## config.mk

```make
export PLATFORM = asap7
export DESIGN_NAME = cmdout_stream_arbiter
export DESIGN_NICKNAME = d
export VERILOG_FILES = /design/src/rtl/cmdout_stream_arbiter.sv
export SDC_FILE = /design/constraint.sdc
export NUM_CORES = 1
export LEC_CHECK = 0
export BUFFER_PORTS_ARGS = -buffer_cell BUFx2_ASAP7_75t_R
export CAP_MARGIN = 20
export CORE_AREA = 1 1 38.3 38.5
export CORNER = BC
export DETAILED_ROUTE_END_ITERATION = 12
export DIE_AREA = 0 0 39.3 39.5
export GPL_TIMING_DRIVEN = 1
export PLACE_DENSITY = 0.54
export SLEW_MARGIN = 5
export SYNTH_ARGS = -nofsm -noshare
export SYNTH_HDL_FRONTEND = slang
export SYNTH_SLANG_ARGS = --single-unit
export TNS_END_PERCENT = 5
```

## constraint.sdc

```tcl
# times in ps, capacitances in fF
create_clock -name clk -period 885 [get_ports clk]
set_clock_uncertainty 5 [all_clocks]
set_input_delay 177 -clock clk [delete_from_list [all_inputs] [get_ports clk]]
set_output_delay 177 -clock clk [all_outputs]
set_load 10 [all_outputs]
```

## src/rtl/cmdout_stream_arbiter.sv

```systemverilog
// Packet-atomic round-robin merge of accelerator finish-command streams into one tagged 64-bit stream.
// Optional macro CMDOUT_ARB_LEN_CHECK_EN: fixed PKT_WORDS packet framing with sticky len_err.
module cmdout_stream_arbiter #(
    parameter int MAX_ACCS  = 16,
    parameter int ACC_BITS  = $clog2(MAX_ACCS),
    parameter int PKT_WORDS = 3
) (
    input  logic                     clk,
    input  logic                     rstn,
    input  logic [64*MAX_ACCS-1:0]   acc_TDATA,
    input  logic [MAX_ACCS-1:0]      acc_TVALID,
    input  logic [MAX_ACCS-1:0]      acc_TLAST,
    output logic [MAX_ACCS-1:0]      acc_TREADY,
    output logic [63:0]              outStream_TDATA,
    output logic [ACC_BITS-1:0]      outStream_TID,
    output logic                     outStream_TLAST,
    output logic                     outStream_TVALID,
    input  logic                     outStream_TREADY,
    output logic                     len_err
);

    typedef enum logic {IDLE, XFER} state_t;

    state_t              state;
    logic [ACC_BITS-1:0] rr_ptr;
    logic [ACC_BITS-1:0] grant;
    logic [ACC_BITS-1:0] pick;
    logic                pick_found;
    logic                take_ok;
    logic                accept;
    logic                is_last;

    logic [ACC_BITS-1:0] cand_idx [MAX_ACCS];
    logic [MAX_ACCS-1:0] cand_vld;

    // Candidate gi is the requester gi positions after rr_ptr, wrapped for non-power-of-two counts.
    genvar gi;
    generate
        for (gi = 0; gi < MAX_ACCS; gi++) begin : g_cand
            assign cand_idx[gi] = (int'(rr_ptr) + gi >= MAX_ACCS)
                                ? ACC_BITS'(int'(rr_ptr) + gi - MAX_ACCS)
                                : ACC_BITS'(int'(rr_ptr) + gi);
            assign cand_vld[gi] = acc_TVALID[cand_idx[gi]];
        end
    endgenerate

    always_comb begin
        pick       = rr_ptr;
        pick_found = 1'b0;
        for (int k = MAX_ACCS - 1; k >= 0; k--) begin
            if (cand_vld[k]) begin
                pick       = cand_idx[k];
                pick_found = 1'b1;
            end
        end
    end

    assign take_ok = !outStream_TVALID || outStream_TREADY;

    always_comb begin
        acc_TREADY = '0;
        if (rstn && state == XFER) begin
            acc_TREADY[grant] = take_ok;
        end
    end

    assign accept = (state == XFER) && acc_TVALID[grant] && acc_TREADY[grant];

`ifdef CMDOUT_ARB_LEN_CHECK_EN
    localparam int CNT_W = $clog2(PKT_WORDS + 1);
    logic [CNT_W-1:0] beat_cnt;

    assign is_last = (beat_cnt == CNT_W'(PKT_WORDS - 1));

    always_ff @(posedge clk) begin
        if (!rstn) begin
            beat_cnt <= '0;
            len_err  <= 1'b0;
        end else if (accept) begin
            beat_cnt <= is_last ? '0 : beat_cnt + 1'b1;
            if (acc_TLAST[grant] != is_last) begin
                len_err <= 1'b1;
            end
        end
    end
`else
    assign is_last = acc_TLAST[grant];
    assign len_err = 1'b0;
`endif

    always_ff @(posedge clk) begin
        if (!rstn) begin
            state            <= IDLE;
            rr_ptr           <= '0;
            grant            <= '0;
            outStream_TVALID <= 1'b0;
        end else begin
            case (state)
                IDLE: begin
                    if (pick_found) begin
                        grant <= pick;
                        state <= XFER;
                    end
                end
                XFER: begin
                    if (accept && is_last) begin
                        state  <= IDLE;
                        rr_ptr <= (grant == ACC_BITS'(MAX_ACCS - 1)) ? '0 : grant + 1'b1;
                    end
                end
                default: state <= IDLE;
            endcase

            if (accept) begin
                outStream_TVALID <= 1'b1;
            end else if (outStream_TREADY) begin
                outStream_TVALID <= 1'b0;
            end
        end
    end

    // Payload registers carry no reset; they are only meaningful while outStream_TVALID is set.
    always_ff @(posedge clk) begin
        if (accept) begin
            outStream_TDATA <= acc_TDATA[64*int'(grant) +: 64];
            outStream_TID   <= grant;
            outStream_TLAST <= is_last;
        end
    end

endmodule

```

==> reports/results.tsv <==
metric	value	unit
status	finished with violations	
failing checks	slew limit	
share of post-route cells with drive strength above 1	0.487	
post-route ant nets	0	
Area Overhead vs Synth	31.0	%
Syn Inst Count	2895	
number of global-route vias before repair	27400	
chip height	39.5	um
unrepaired setup endpoints after global routing	false	
crit end category	flip-flop	
M4 WL	2270	um
multi-input combinational cell area	193	um2
warnings from Yosys	1	
share of flip-flops with an asynchronous set or reset	0	
syn avg cell area	0.0908	um2
total core area	0.00139	mm2
worst endpoint required time	915	ps
Site Rows	138	
Synthesized Nets	3954	
GRT Overall Usage	0.101	
final hold violation count	0	
WL final	13800	um
Final min period	595	ps
DPL Wire Length	11500	um
Post-Route Setup TNS	0	ps
postcts setup bufs	0	
CTS tree	built	
Die X	39.3	um
most frequent cells in the layout	1145 x BUFx2, 612 x INVx1, 570 x NAND2x1, 568 x OA211x2, 370 x OR3x1	
port bufs	1144	
Critical Path Fanout Max	88	
PwrDens	5850	mW/mm2
Final GP Congestion	0.613	
largest net degree at the start of global routing	145	
fin cells	4171	
Hold WC Path Type	flip-flop to flip-flop	
DR pass1 iterations	6	
f_max	1680	MHz
vias per std cell	7.40	
DR vias	30900	
Nets	4879	
fin area	344	um2
grt total ovfl	0	
max-slew violations	21	
synthesized flop and latch total	79	
initial DRC count	952	
Crit Path Class	flip-flop to flip-flop	
relative slew slack	-0.0205	
WL M3	5530	um
first-pass GRT wire length	18500	um
clock-pin slew on the worst setup and hold paths	16	ps
worst-margin pin slew	327	ps
# clock sinks	79	
Final WS setup	290	ps
Leak	223	nW
placed inst area	340	um2
Longest Clk Path Bufs	2	
Register Area	23.2	um2
maxcap violations	0	
M2 WL	4790	um
DR WL/cell	3.32	um
post-CTS resize count	0	
Cell variety after synth	45	
commonest non-fill, non-tap cell in the layout	BUFx2	
total CTS buffers	9	
Worst Setup Start Kind	flip-flop	
die area	0.00155	mm2
VDD IR-drop max	1.51	mV
diode count	0	
CP arrival	625	ps
Fill cells	6966	
Period Utilization, post-route	0.672	
Post-Place Setup Slack	328	ps
register area share after synthesis	0.0877	
Worst Reg2Reg Path Length in Cells	9	
later-pin clock latency in the skew report	47	ps
DR DRC count	0	
Post-synth top flop	DFFHQNx1	
total power of the final layout	2.01	mW
Initial Util	0.189	
io pins	1146	
H-tree Lvls	3	
CTS Hold Buffers Added	0	
final setup violation count	0	
clock root buffer	BUFx8	
Inst Count DP	4152	
Syn Std Cell Area	263	um2
hold path cells	1	
[routing by layer]
layer,vias to the layer above,share of wire,track usage
M1,11600,-,-
M2,16000,0.35,0.217
M3,2595,0.40,0.172
M4,686,0.16,0.0582
M5,4,0.090,0.0550
M6,0,0,0
M7,-,0,0
[synthesized netlist by cell type (all sizes together) (3+ instances only)]
| master | number | area (um2) |
|---|---|---|
| OR2 | 9 | 0.787 |
| AND5 | 3 | 0.350 |
| NOR3 | 3 | 0.481 |
| OAI21 | 74 | 8.63 |
| AND2 | 28 | 2.45 |
| AOI21 | 13 | 1.52 |
| AND4 | 11 | 1.12 |
| OR4 | 8 | 0.816 |
| AO21 | 46 | 4.04 |
| INV | 618 | 27.1 |
| XNOR2 | 19 | 3.08 |
| OR3 | 370 | 32.4 |
| NAND2 | 571 | 50.0 |
| NOR2 | 11 | 0.962 |
| OA21 | 27 | 2.76 |
| OA211 | 568 | 66.3 |
| AND3 | 153 | 13.4 |
| DFFHQN | 79 | 23.0 |
| BUF | 260 | 19.5 |
[path summary, 6_finish.rpt]
path                                     startpoint                  end  slack, ps
worst max-delay path                       grant[0]  outStream_TDATA[60]        290
worst min-delay path            outStream_TDATA[23]  outStream_TDATA[23]         30
worst max register to register             grant[0]  outStream_TDATA[60]        290
worst min register to register  outStream_TDATA[23]  outStream_TDATA[23]         30
[power breakdown]
part,total (mW),internal (mW),switching (mW)
clock network,0.152,0.0914,0.0611
registers,0.325,0.250,0.0742
logic,1.54,0.706,0.831
[critical path: stages (launching register included)]
cell      delay, ps
DFFHQNx3         88
INVx3            77
OA211x2          65
OR3x1            24
AOI21x1          10
OA21x2           45
INVx2            45
BUFx3            41
OR3x1            50
OAI21x1           7
[registers in the layout, summed over array words and instances, names as in the netlist]
| register | cells |
|---|---|
| grant | 4 |
| outStream_TDATA | 64 |
| outStream_TID | 4 |
| outStream_TLAST | 1 |
| outStream_TVALID | 1 |
| rr_ptr | 4 |
| state | 1 |
[kinds of logic after synthesis]
kind of cell    Yosys count  share of synthesized area
buf+inv                 878                      0.177
simple gates           1170                      0.393
xor+xnor                 20                     0.0123
other cells               1                   0.000166
flops                    79                     0.0877
compound gates          747                      0.330
[metrics by stage]
step | hold WS (ps) | util
after global routing | 30.6 | 0.248
after global placement | 29.7 | 0.245
after CTS | 30.2 | 0.247
after detailed placement | 29.9 | 0.245
final | 29.9 | 0.248
after floorplan | 29.0 | -
[final cells by class]
type / count / share of cell area
multi-input cells: 1937 / 0.561
flip-flops and latches: 79 / 0.0673
clock buffers: 15 / 0.00868
repair buffers: 1174 / 0.254
clock inverters: 1 / 0.000339
tie cells: 1 / 0.000127
well taps: 346 / 0.0293
inverters: 618 / 0.0789
(Power assumes the default switching activity.)
